File: config.mk
export PLATFORM = asap7
export DESIGN_NAME = seq_right_shifter
export DESIGN_NICKNAME = d
export VERILOG_FILES = /design/src/rtl/shift_pkg.sv /design/src/rtl/right_shift_stage.sv /design/src/rtl/seq_right_shifter.sv
export SDC_FILE = /design/constraint.sdc
export NUM_CORES = 1
export LEC_CHECK = 0
export ABC_CLOCK_PERIOD_IN_PS = 235
export BUFFER_PORTS_ARGS = -buffer_cell BUFx2_ASAP7_75t_R
export CAP_MARGIN = 20
export CORE_MARGIN = 1.5
export CORE_UTILIZATION = 55
export CORNER = BC
export CTS_BUF_LIST = BUFx8_ASAP7_75t_R
export DETAILED_ROUTE_END_ITERATION = 10
export PLACE_DENSITY = 0.91
export SLEW_MARGIN = 20
export SYNTH_ARGS = -nofsm -noshare
export SYNTH_HDL_FRONTEND = slang
export SYNTH_SLANG_ARGS = --single-unit
export TNS_END_PERCENT = 100
File: constraint.sdc
# times in ps, capacitances in fF
create_clock -name clk -period 235 [get_ports clk]
set_input_delay 23.5 -clock clk [delete_from_list [all_inputs] [get_ports clk]]
set_output_delay 23.5 -clock clk [all_outputs]
set_load 2 [all_outputs]
File: src/rtl/shift_pkg.sv
// Shared shift definitions: right-shifter FSM states and the
// shift-kind encoding also used by the left shifter and ALU decode.
package shift_pkg;

    typedef enum logic [1:0] {
        IDLE,
        SHIFT,
        DONE
    } state_e;

    localparam logic SHIFT_LOGICAL = 1'b0;
    localparam logic SHIFT_ARITH   = 1'b1;

endpackage

File: src/rtl/right_shift_stage.sv
// One conditional shift step: shifts right by 2^k with a fill bit,
// or passes data through when the stage is not enabled.
module right_shift_stage #(
    parameter int WIDTH = 32,
    parameter int DEPTH = 5,
    parameter int KW    = $clog2(DEPTH + 1)
) (
    input  logic [WIDTH-1:0] data_i,
    input  logic [KW-1:0]    k_i,
    input  logic             en_i,
    input  logic             fill_i,
    output logic [WIDTH-1:0] data_o
);

    localparam int LW = $clog2(WIDTH);

    logic [WIDTH-1:0] cand [DEPTH];

    // Stages whose distance reaches WIDTH saturate to the fill bit.
    for (genvar s = 0; s < DEPTH; s++) begin : g_stage
        if (s >= LW) begin : g_all
            assign cand[s] = {WIDTH{fill_i}};
        end else begin : g_part
            localparam int SH = 1 << s;
            assign cand[s] = {{SH{fill_i}}, data_i[WIDTH-1:SH]};
        end
    end

    always_comb begin
        data_o = data_i;
        for (int s = 0; s < DEPTH; s++) begin
            if (en_i && (k_i == KW'(s))) begin
                data_o = cand[s];
            end
        end
    end

endmodule

File: src/rtl/seq_right_shifter.sv
// Multi-cycle right shifter resolving one shift-amount bit per clock,
// with valid/ready handshakes on operand and result.
module seq_right_shifter
    import shift_pkg::*;
#(
    parameter int WIDTH = 32,
    parameter int DEPTH = 5
) (
    input  logic             clk,
    input  logic             rst,
    input  logic             in_valid,
    output logic             in_ready,
    input  logic [WIDTH-1:0] in_data,
    input  logic [DEPTH-1:0] in_shamt,
    input  logic             in_arith,
    output logic             out_valid,
    input  logic             out_ready,
    output logic [WIDTH-1:0] out_data
);

    localparam int KW = $clog2(DEPTH + 1);

    state_e           state_q, state_d;
    logic [KW-1:0]    k_q, k_d;
    logic [WIDTH-1:0] work_q, work_d;
    logic [DEPTH-1:0] shamt_q, shamt_d;
    logic             fill_q, fill_d;
    logic             stage_en;
    logic [WIDTH-1:0] stage_out;

    always_comb begin
        stage_en = 1'b0;
        for (int s = 0; s < DEPTH; s++) begin
            if (k_q == KW'(s)) begin
                stage_en = shamt_q[s];
            end
        end
    end

    right_shift_stage #(
        .WIDTH (WIDTH),
        .DEPTH (DEPTH),
        .KW    (KW)
    ) u_stage (
        .data_i (work_q),
        .k_i    (k_q),
        .en_i   (stage_en),
        .fill_i (fill_q),
        .data_o (stage_out)
    );

    always_ff @(posedge clk or posedge rst) begin
        if (rst) begin
            state_q <= IDLE;
            k_q     <= '0;
            work_q  <= '0;
            shamt_q <= '0;
            fill_q  <= 1'b0;
        end else begin
            state_q <= state_d;
            k_q     <= k_d;
            work_q  <= work_d;
            shamt_q <= shamt_d;
            fill_q  <= fill_d;
        end
    end

    always_comb begin
        state_d   = state_q;
        k_d       = k_q;
        work_d    = work_q;
        shamt_d   = shamt_q;
        fill_d    = fill_q;
        in_ready  = 1'b0;
        out_valid = 1'b0;
        out_data  = '0;
        unique case (state_q)
            IDLE: begin
                in_ready = 1'b1;
                if (in_valid) begin
                    work_d  = in_data;
                    shamt_d = in_shamt;
                    fill_d  = (in_arith == SHIFT_ARITH) & in_data[WIDTH-1];
                    k_d     = '0;
                    state_d = SHIFT;
                end
            end
            SHIFT: begin
                work_d = stage_out;
                k_d    = k_q + KW'(1);
                if (k_q == KW'(DEPTH - 1)) begin
                    state_d = DONE;
                end
            end
            DONE: begin
                out_valid = 1'b1;
                out_data  = work_q;
                if (out_ready) begin
                    state_d = IDLE;
                end
            end
            default: state_d = IDLE;
        endcase
    end

endmodule

==> results of run 1 <==
-- worst max-delay path by stage --
stage | from | end | depth (start not counted)
floorplan | k_q[0]$_DFFE_PP0P_ | work_q[30]$_DFFE_PP0P_ | 6
CTS | k_q[2]$_DFFE_PP0P_ | work_q[18]$_DFFE_PP0P_ | 6
global route | k_q[2]$_DFFE_PP0P_ | work_q[9]$_DFFE_PP0P_ | 7
global placement | k_q[0]$_DFFE_PP0P_ | work_q[16]$_DFFE_PP0P_ | 6
detailed placement | k_q[0]$_DFFE_PP0P_ | work_q[18]$_DFFE_PP0P_ | 6
finish | k_q[2]$_DFFE_PP0P_ | work_q[9]$_DFFE_PP0P_ | 7
-- per-stage QoR --
stage | power, mW | utilization (%)
detailed placement | 3.202 | 63.61
finish | 3.471 | 65.27
global route | 3.553 | 65.27
CTS | 3.428 | 65.26
floorplan | 2.946 | -
global placement | 3.155 | 63.61
-- cell usage in the layout (no fill, tap or decap), types with 14 or more instances in the layout --
master / Yosys / final
OR3x1: 21 / 20
OR4x1: 15 / 15
DFFASRHQNx1: 43 / 43
AO21x1: 47 / 47
INVx1: 21 / 21
OR2x2: 19 / 19
AO31x2: 16 / 16
BUFx3: 7 / 26
BUFx2: 49 / 81
NOR2x1: 57 / 57
AO221x1: 14 / 14
AND5x1: 32 / 32
OAI22x1: 21 / 21
OA21x2: 14 / 14
TIEHIx1: 1 / 43
OA211x2: 39 / 39
-- layout make-up --
type / instances / area, um^2
clock buffers: 5 / 0.8748
clock inverters: 3 / 0.2770
fillers: 511 / 37.14
inverters: 22 / 0.9769
multi-input cells: 341 / 38.21
flip-flops and latches: 43 / 16.30
well taps: 76 / 2.216
tie cells: 43 / 1.881
repair buffers: 113 / 9.054
-- power breakdown --
group,switching (mW),total [mW],internal [mW]
Clock,0.109,0.214,0.105
Combinational,1.25,2.46,1.21
Sequential,0.279,0.797,0.518
Total,1.64,3.47,1.83
-- sequential cells by signal, summed over array words and instances (netlist names) --
signal,flops
work_q,32
shamt_q,5
k_q,3
state_q,2
fill_q,1
-- metal layers --
layer  vias to the layer above  track usage [%]  routed length [um]
M5                           0            2.957                  78
M1                        1937                -                   -
M6                           0                0                   0
M2                        2825            21.76                 466
M7                           -                0                   0
M3                         659            22.38                 812
M4                         114            2.812                 241
-- kinds of logic (layout without fill, tap and decap cells) --
| group | Yosys count | count (layout) | share of synthesized area (%) |
|---|---|---|---|
| AO/OA/AOI/OAI | 174 | 174 | 37.27 |
| buffers and inverters | 80 | 143 | 9.044 |
| flip-flops | 43 | 43 | 27.18 |
| other | 1 | 43 | 0.07294 |
| AND/OR/NAND/NOR | 167 | 167 | 26.43 |
-- worst min-delay path, delay by kind of cell --
kind	cells	cell delay, ps
AOI/OAI and AO/OA	1	6
buffers and inverters	2	22
-- repair_timing --
action,CTS,global route
pin swaps,0,0
hold buffers,6,0
setup endpoints to repair,7,7
setup buffers,2,0
endpoints found under the hold margin,6,0
gates resized for setup,0,1
==> flow_summary_export.csv, run 1 <==
group,metric,value,unit
synthesis,postSynthCellCount,465,
global_route,grt_usage,10.33,%
run_status,status,"completed",
synthesis,post-synth-top-count-cell,"NOR2x1",
synthesis,synth_top_area_share,27.18,%
timing,rsz0062_at_grt,"no",
routing,drt-total-wl,1600,um
flow_run,drv_cap,0,
cts,cts_tree,"done",
critical_path,r2r_start,"k_q[2]$_DFFE_PP0P_",
layout,areaGrowthSynthToFinish,16.39,%
global_route,grt_pass1_vias,4915,
synthesis,avgSynthCellArea,0.1290,um^2
cts,clkLatencyLatePin,39,ps
routing,routedWlPerCell,2.477,um
routing,drc,0,
floorplanning,die_area,180.7,um^2
timing,slew-limit-headroom,63.00,%
floorplanning,ios,76,
place,port_buffers,75,
critical_path,cp.required,258,ps
routing,drtPass1Iterations,4,
timing,worst_pin_slew,118.4,ps
floorplanning,core-area,106.9,um^2
critical_path,slowest_delay,55,ps
pwr,leakage,36.27,nW
timing,fmax,4333,MHz
cts,clock_sinks,43,
floorplanning,die_y,13.44,um
timing,fin_ws,4.219,ps
floorplanning,start_util,56.08,%
pwr,ir_drop,15960,uV
global_route,grt_pass1_wl,2460,um
min_path,hold_depth,3,
layout,antenna_cells,0,
cts,clk_pin_slew,14,ps
critical_path,crit_path_start_kind,"flop",
critical_path,worst-endpoint-arrival,254,ps
global_route,overflow,0,
synthesis,synth_area_leaders,"DFFASRHQNx1 (27%), NOR2x1 (8.3%), OA211x2 (7.6%), AO21x1 (6.9%), AND5x1 (6.2%)",
pwr,cellPowerDensity,49730,nW/um^2
synthesis,synth_cell_types,32,
cts,clock-root-buffer,"BUFx8",
layout,stdcell_count,646,
critical_path,r2r_cells,7,
critical_path,endpoint_kind,"flop",
synthesis,synth_common_cells,"NOR2x1 (57), BUFx2 (49), AO21x1 (47)",
critical_path,crit_buf_inv,3,
critical_path,cp_top_family,"buffers and inverters",
floorplanning,fp.dieW,13.44,um
synthesis,synth_area,59.97,um^2
timing,fin_crit,230.8,ps
layout,layout-drive-gt1-share,39.82,%
critical_path,path_cells,"BUFx3 -> AND4x2 -> OR5x1 -> BUFx3 -> NAND2x1 -> BUFx3 -> AOI22x1",
place,dp_hpwl,1145,um
routing,drtIter0Drc,202,
floorplanning,rows,38,
synthesis,ys_seq_area_share,27.18,%
synthesis,synth_ff_type,"DFFASRHQNx1",
min_path,whs_endpoint,"state_q[1]$_DFFE_PP0P_",
timing,period_share,98.20,%
critical_path,crit_top_cell,"BUFx3",
routing,vias,5535,
routing,postRouteAntennaNets,0,
timing,final.setup.tns,0,ps
timing,clock_skew,3.154,ps
synthesis,yosys_register_bits,43,
critical_path,critPathSlowestCell,"DFFASRHQNx1",
synthesis,synthArstFlopShare,100.0,%
place,place_inst,630,
layout,fin_area,69.79,um^2
critical_path,r2r-end,"work_q[9]$_DFFE_PP0P_",
min_path,hp-class,"in -> reg",
synthesis,yosys_warnings,1,
layout,fin_nets,611,
global_route,grt_max_degree,44,
critical_path,cp_max_fo,17,
cts,numCtsBuffers,5,
place,placed_area,68.02,um^2
place,place_congestion,0.5787,
routing,via_per_inst,8.568,
timing,maxSlewViolCount,0,
cts,clockBufferDepth,2,
synthesis,synth_top_cell_by_area,"DFFASRHQNx1",
timing,whs,1.815,ps
critical_path,crit_type,"reg -> reg",
min_path,hp-start,"out_ready",
cts,h-tree-depth,2,
place,dp_slack,1.226,ps
timing,setup-violations-final,0,
critical_path,r2r_slack,4,ps
timing,hold_violations,0,
No activity file was read; power rests on OpenSTA's default activity.
==> run 2: changes to the inputs <==
--- a/config.mk
+++ b/config.mk
@@ -12,7 +12,9 @@
 export CORE_UTILIZATION = 55
 export CORNER = BC
 export CTS_BUF_LIST = BUFx8_ASAP7_75t_R
+export CTS_CLUSTER_SIZE = 30
 export DETAILED_ROUTE_END_ITERATION = 10
+export GPL_TIMING_DRIVEN = 0
 export PLACE_DENSITY = 0.91
 export SLEW_MARGIN = 20
 export SYNTH_ARGS = -nofsm -noshare
==> constraint.sdc (replaced) <==
# times in ps, capacitances in fF
create_clock -name clk -period 235 [get_ports clk]
set_input_delay 35.25 -clock clk [delete_from_list [all_inputs] [get_ports clk]]
set_output_delay 35.25 -clock clk [all_outputs]
set_load 2 [all_outputs]
==> run 2 against run 1 <==
Fmax decreased by 0.50%. Sequential share of layout area shrank 0.45 points. Critical path depth down 1. First-iteration DRC count down 22%.
==> flow_summary_export.csv, run 2 (synthesis results as in run 1) <==
group,metric,value,unit
layout,areaGrowthSynthToFinish,18.65,%
pwr,p_sw,1.657,mW
layout,largestRegisters,"work_q x32, shamt_q x5, k_q x3",
routing,drtPass1Iterations,4,
critical_path,crit_buf_inv,1,
routing,routedWlPerCell,2.476,um
layout,layout_common_cells,"BUFx2 (119), NOR2x1 (57), AO21x1 (47), DFFASRHQNx1 (43), TIEHIx1 (43)",
critical_path,crit_type,"reg -> reg",
routing,m4_length,246,um
floorplanning,start_util,56.08,%
timing,setup-violations-final,0,
flow_run,drv_cap,0,
routing,via_per_inst,8.305,
layout,antenna_cells,0,
global_route,grt_usage,10.75,%
layout,fin_area,71.15,um^2
global_route,grt_pass1_wl,2518,um
layout,largest_register_ffs,32,
timing,final.setup.tns,0,ps
global_route,overflow,0,
cts,ctsHoldBuffers,0,
pwr,ir_drop,17760,uV
timing,slew-limit-headroom,78.96,%
routing,drt-total-wl,1649,um
floorplanning,ios,76,
pwr,leakage,36.92,nW
layout,layout-drive-gt1-share,41.86,%
floorplanning,core-area,106.9,um^2
timing,fmax,4312,MHz
place,port_buffers,74,
timing,period_share,98.70,%
place,place_congestion,0.6311,
critical_path,crit_path_start_kind,"flop",
critical_path,cp_top_family,"simple AND/OR/NAND/NOR gates",
floorplanning,die_area,180.7,um^2
layout,mostFrequentLayoutCell,"BUFx2",
timing,hold_violations,0,
pwr,swShare,46.91,%
timing,maxSlewViolCount,0,
critical_path,worst-endpoint-arrival,256,ps
floorplanning,die_y,13.44,um
pwr,pwr-share-comb,73.0,%
cts,clockBufferDepth,2,
layout,stdcell_count,666,
place,placed_area,69.85,um^2
routing,routed-wl-m3,824,um
critical_path,slowest_delay,57,ps
critical_path,cp_max_fo,10,
routing,routedLengthm2,514,um
cts,clkLatencyLatePin,38,ps
routing,postRouteAntennaNets,0,
cts,numCtsBuffers,5,
pwr,power,3.532,mW
timing,fin_crit,231.9,ps
cts,clk_pin_slew,12,ps
timing,rsz0062_at_grt,"no",
pwr,pwr-share-clk,5.9,%
layout,largest_register,"work_q",
critical_path,path_cells,"NOR2x1 -> AND3x1 -> OR5x1 -> AND2x2 -> BUFx4f -> OAI22x1",
floorplanning,fp.dieW,13.44,um
cts,h-tree-depth,2,
place,place_inst,659,
layout,fin_nets,632,
global_route,grt_max_degree,19,
floorplanning,rows,38,
routing,drc,0,
place,dp_hpwl,1257,um
pwr,seq_power_share,21.0,%
run_status,status,"completed",
cts,cts_tree,"done",
critical_path,cp.required,259,ps
routing,drtIter0Drc,157,
timing,worst_pin_slew,67.32,ps
cts,clock-root-buffer,"BUFx8",
pwr,cell_internal_pwr,1.875,mW
pwr,cellPowerDensity,49630,nW/um^2
critical_path,endpoint_kind,"flop",
cts,clock_sinks,43,
critical_path,critPathSlowestCell,"DFFASRHQNx1",
timing,clock_skew,2.947,ps
global_route,grt_pass1_vias,4972,
routing,vias,5531,
min_path,hp-class,"in -> reg",
## run 2: path summary, 6_finish.rpt
| path | start | to | slack [ps] | cells past startpoint |
|---|---|---|---|---|
| min in group asynchronous | rst | work_q[26]$_DFFE_PP0P_ | 10 | 2 |
| setup / recovery | k_q[0]$_DFFE_PP0P_ | work_q[22]$_DFFE_PP0P_ | 3 | 6 |
| setup reg to reg | k_q[0]$_DFFE_PP0P_ | work_q[22]$_DFFE_PP0P_ | 3 | 6 |
| hold / removal | out_ready | state_q[1]$_DFFE_PP0P_ | 3 | 2 |
| hold reg to reg | work_q[0]$_DFFE_PP0P_ | work_q[0]$_DFFE_PP0P_ | 41 | 1 |
| max in group asynchronous | rst | state_q[0]$_DFFE_PP0P_ | 168 | 3 |
## run 2: stage by stage
step                hold slack, ps  utilization (%)  worst slack, ps
finish                       2.896            66.54            3.062
global route                 1.440            66.54           0.5722
CTS                          2.171            66.54            6.374
detailed placement           40.57            65.33            8.639
global placement             39.97            64.92            10.92
floorplan                    29.61                -            26.88
## run 2: area by class of cell
type                    count  area [um^2]
multi-input cells         341        38.20
fillers                   542        35.78
flip-flops and latches     43        16.30
repair buffers             77        5.919
plain buffers              57        4.534
well taps                  76        2.216
tie cells                  43        1.881
clock buffers               6        1.050
inverters                  22       0.9914
clock inverters             1      0.05832
## run 2: timing repair
| item | in CTS | in global routing |
|---|---|---|
| gates resized for setup | 8 | 0 |
| endpoints found under the hold margin | 0 | 0 |
| setup buffers | 1 | 0 |
| endpoints found under the setup margin | 30 | 0 |
## run 2: power by group through the flow
| stage | Clock (mW) | Combinational, mW | Sequential, mW |
|---|---|---|---|
| floorplan | 0 | 2.25 | 0.694 |
| global placement | 0 | 2.49 | 0.741 |
| detailed placement | 0 | 2.53 | 0.743 |
| CTS | 0.211 | 2.55 | 0.737 |
| global route | 0.218 | 2.65 | 0.750 |
| finish | 0.210 | 2.58 | 0.743 |
## run 2: worst reg2reg max path, stage delays in order (launching register included)
cell         delay [ps]
DFFASRHQNx1          57
NOR2x1               22
AND3x1               27
OR5x1                45
AND2x2               27
BUFx4f               24
OAI22x1              18
## run 2: per-layer routing
layer / GRT usage, % / vias to the layer above / part of all wire [%]
M7: 0 / - / 0
M2: 23.89 / 2871 / 31
M5: 2.867 / 2 / 3.8
M4: 2.944 / 75 / 15
M1: - / 1978 / -
M3: 22.38 / 605 / 50
M6: 0 / 0 / 0
==> run 3: changes to the inputs <==
==> constraint.sdc (replaced) <==
# times in ps, capacitances in fF
create_clock -name clk -period 235 [get_ports clk]
set_input_delay 70.5 -clock clk [delete_from_list [all_inputs] [get_ports clk]]
set_output_delay 70.5 -clock clk [all_outputs]
set_load 2 [all_outputs]
==> run 3 against run 2 <==
The flow now finishes with violations (negative setup slack). Via count grew 1.7%. Clock power is essentially flat. Worst hold slack better by 35 ps. Final area increased by 3.7%. Largest power group unchanged.
==> flow_summary_export.csv, run 3 (synthesis results as in run 1) <==
group,metric,value,unit
critical_path,worst-endpoint-arrival,172,ps
critical_path,path_cells,"INVx2 -> OR2x2 -> BUFx3 -> NOR2x1 -> BUFx2",
routing,drt-total-wl,1719,um
layout,layout_common_cells,"BUFx2 (87), AO21x1 (47), NOR2x1 (46), DFFASRHQNx1 (43), TIEHIx1 (43)",
global_route,grt_max_degree,19,
critical_path,r2r-end,"work_q[22]$_DFFE_PP0P_",
timing,setup-violations-final,31,
critical_path,r2r_start,"k_q[0]$_DFFE_PP0P_",
cts,h-tree-depth,2,
cts,clock_sinks,43,
pwr,swShare,47.03,%
routing,m4_length,257,um
critical_path,r2r_slack,1,ps
floorplanning,ios,76,
critical_path,cp_top_family,"buffers and inverters",
timing,hold_violations,0,
min_path,whs_endpoint,"state_q[1]$_DFFE_PP0P_",
place,dp_hpwl,1257,um
pwr,pwr-share-comb,73.2,%
layout,fin_nets,640,
timing,slew-limit-headroom,79.00,%
routing,routedWlPerCell,2.550,um
floorplanning,die_y,13.44,um
layout,largestRegisters,"work_q x32, shamt_q x5, k_q x3",
routing,drtPass1Iterations,4,
pwr,leakage,41.53,nW
routing,drc,0,
layout,antenna_cells,0,
cts,clkLatencyLatePin,38,ps
layout,largest_register,"work_q",
cts,clockBufferDepth,2,
critical_path,crit_path_start_kind,"flop",
floorplanning,die_area,180.7,um^2
pwr,p_sw,1.696,mW
critical_path,slowest_delay,50,ps
layout,mostFrequentLayoutCell,"BUFx2",
pwr,pwr-share-clk,5.9,%
global_route,grt_usage,11.02,%
place,place_congestion,0.6311,
layout,stdcell_count,674,
cts,cts_tree,"done",
layout,areaGrowthSynthToFinish,23.07,%
place,placed_area,69.85,um^2
routing,postRouteAntennaNets,0,
cts,clk_pin_slew,12,ps
critical_path,r2r_cells,6,
timing,fin_ws,-7.260,ps
cts,clock-root-buffer,"BUFx8",
pwr,ir_drop,19270,uV
flow_run,drv_cap,0,
min_path,hp-start,"out_ready",
timing,maxSlewViolCount,0,
layout,layout-drive-gt1-share,44.48,%
routing,via_per_inst,8.343,
layout,n_fill_cell,521,
critical_path,critPathSlowestCell,"DFFASRHQNx1",
critical_path,crit_buf_inv,3,
routing,routed-wl-m3,876,um
layout,fin_area,73.80,um^2
cts,numCtsBuffers,5,
min_path,hp-class,"in -> reg",
floorplanning,rows,38,
run_status,status,"finished, violations left",
global_route,grt_pass1_wl,2572,um
global_route,overflow,0,
run_status,violations,"negative setup slack",
timing,final.setup.tns,-144.1,ps
timing,period_share,103.1,%
pwr,cell_internal_pwr,1.910,mW
timing,rsz0062_at_grt,"yes",
critical_path,cp.required,165,ps
floorplanning,fp.dieW,13.44,um
pwr,seq_power_share,21.0,%
critical_path,endpoint_kind,"output port",
critical_path,cp_max_fo,4,
layout,largest_register_ffs,32,
min_path,hold_depth,2,
timing,fin_crit,242.3,ps
timing,fmax,4128,MHz
floorplanning,start_util,56.08,%
routing,routedLengthm2,518,um
global_route,grt_pass1_vias,5026,
pwr,cellPowerDensity,48870,nW/um^2
timing,clock_skew,2.454,ps
critical_path,crit_type,"reg -> out",
routing,drtIter0Drc,175,
timing,worst_pin_slew,67.21,ps
place,place_inst,659,
timing,whs,38.22,ps
routing,vias,5623,
place,port_buffers,74,
floorplanning,core-area,106.9,um^2
[run 3: routing by layer]
metal,track usage (%),vias up,part of all wire (%)
M1,-,1995,-
M2,23.95,2939,30
M3,23.00,612,51
M4,3.317,77,15
M5,3.160,0,3.8
M6,0,0,0
M7,0,-,0
[run 3: power groups by stage]
stage          clock [mW]  combinational, mW  sequential (mW)
4_1_cts             0.211               2.58            0.743
5_1_grt             0.219               2.71            0.764
2_1_floorplan           0               2.25            0.694
3_5_place_dp            0               2.53            0.743
3_3_place_gp            0               2.49            0.741
6_report            0.211               2.64            0.757
[run 3: worst max path at each step]
stage / cells after the start / slack (ps) / startpoint / end
global route: 5 / -11 / state_q[0]$_DFFE_PP0P_ / out_data[7]
CTS: 5 / -5 / state_q[0]$_DFFE_PP0P_ / out_data[17]
floorplan: 5 / 8 / state_q[0]$_DFFE_PP0P_ / out_data[10]
finish: 5 / -7 / state_q[0]$_DFFE_PP0P_ / out_data[31]
detailed placement: 6 / -26 / state_q[0]$_DFFE_PP0P_ / out_data[20]
global placement: 6 / -23 / state_q[0]$_DFFE_PP0P_ / out_data[20]
[run 3: repair_timing]
item | in CTS | in global routing
setup buffers | 4 | 1
gates resized for setup | 54 | 12
cloned | 2 | 2
pin swaps | 1 | 1
hold buffers | 0 | 0
endpoints found under the setup margin | 33 | 32
[run 3: through the flow]
stage                     util, %  setup slack (ps)  power (mW)
after floorplan                 -             7.751       2.946
after global placement      64.92            -22.84       3.227
after detailed placement    65.33            -25.91       3.269
after CTS                   68.26            -4.575       3.531
after global routing        69.02            -11.23       3.690
final                       69.02            -7.260       3.607
[run 3: area by class of cell]
| type | instances | area, um^2 | share of cell area (%) |
|---|---|---|---|
| Buffer | 57 | 5.030 | 6.815 |
| Clock buffer | 6 | 1.050 | 1.422 |
| Clock inverter | 1 | 0.05832 | 0.07902 |
| Inverter | 22 | 0.9914 | 1.343 |
| Multi-Input combinational cell | 342 | 39.02 | 52.86 |
| Sequential cell | 43 | 16.30 | 22.09 |
| Tap cell | 76 | 2.216 | 3.003 |
| Tie cell | 43 | 1.881 | 2.548 |
| Timing Repair Buffer | 84 | 7.261 | 9.838 |
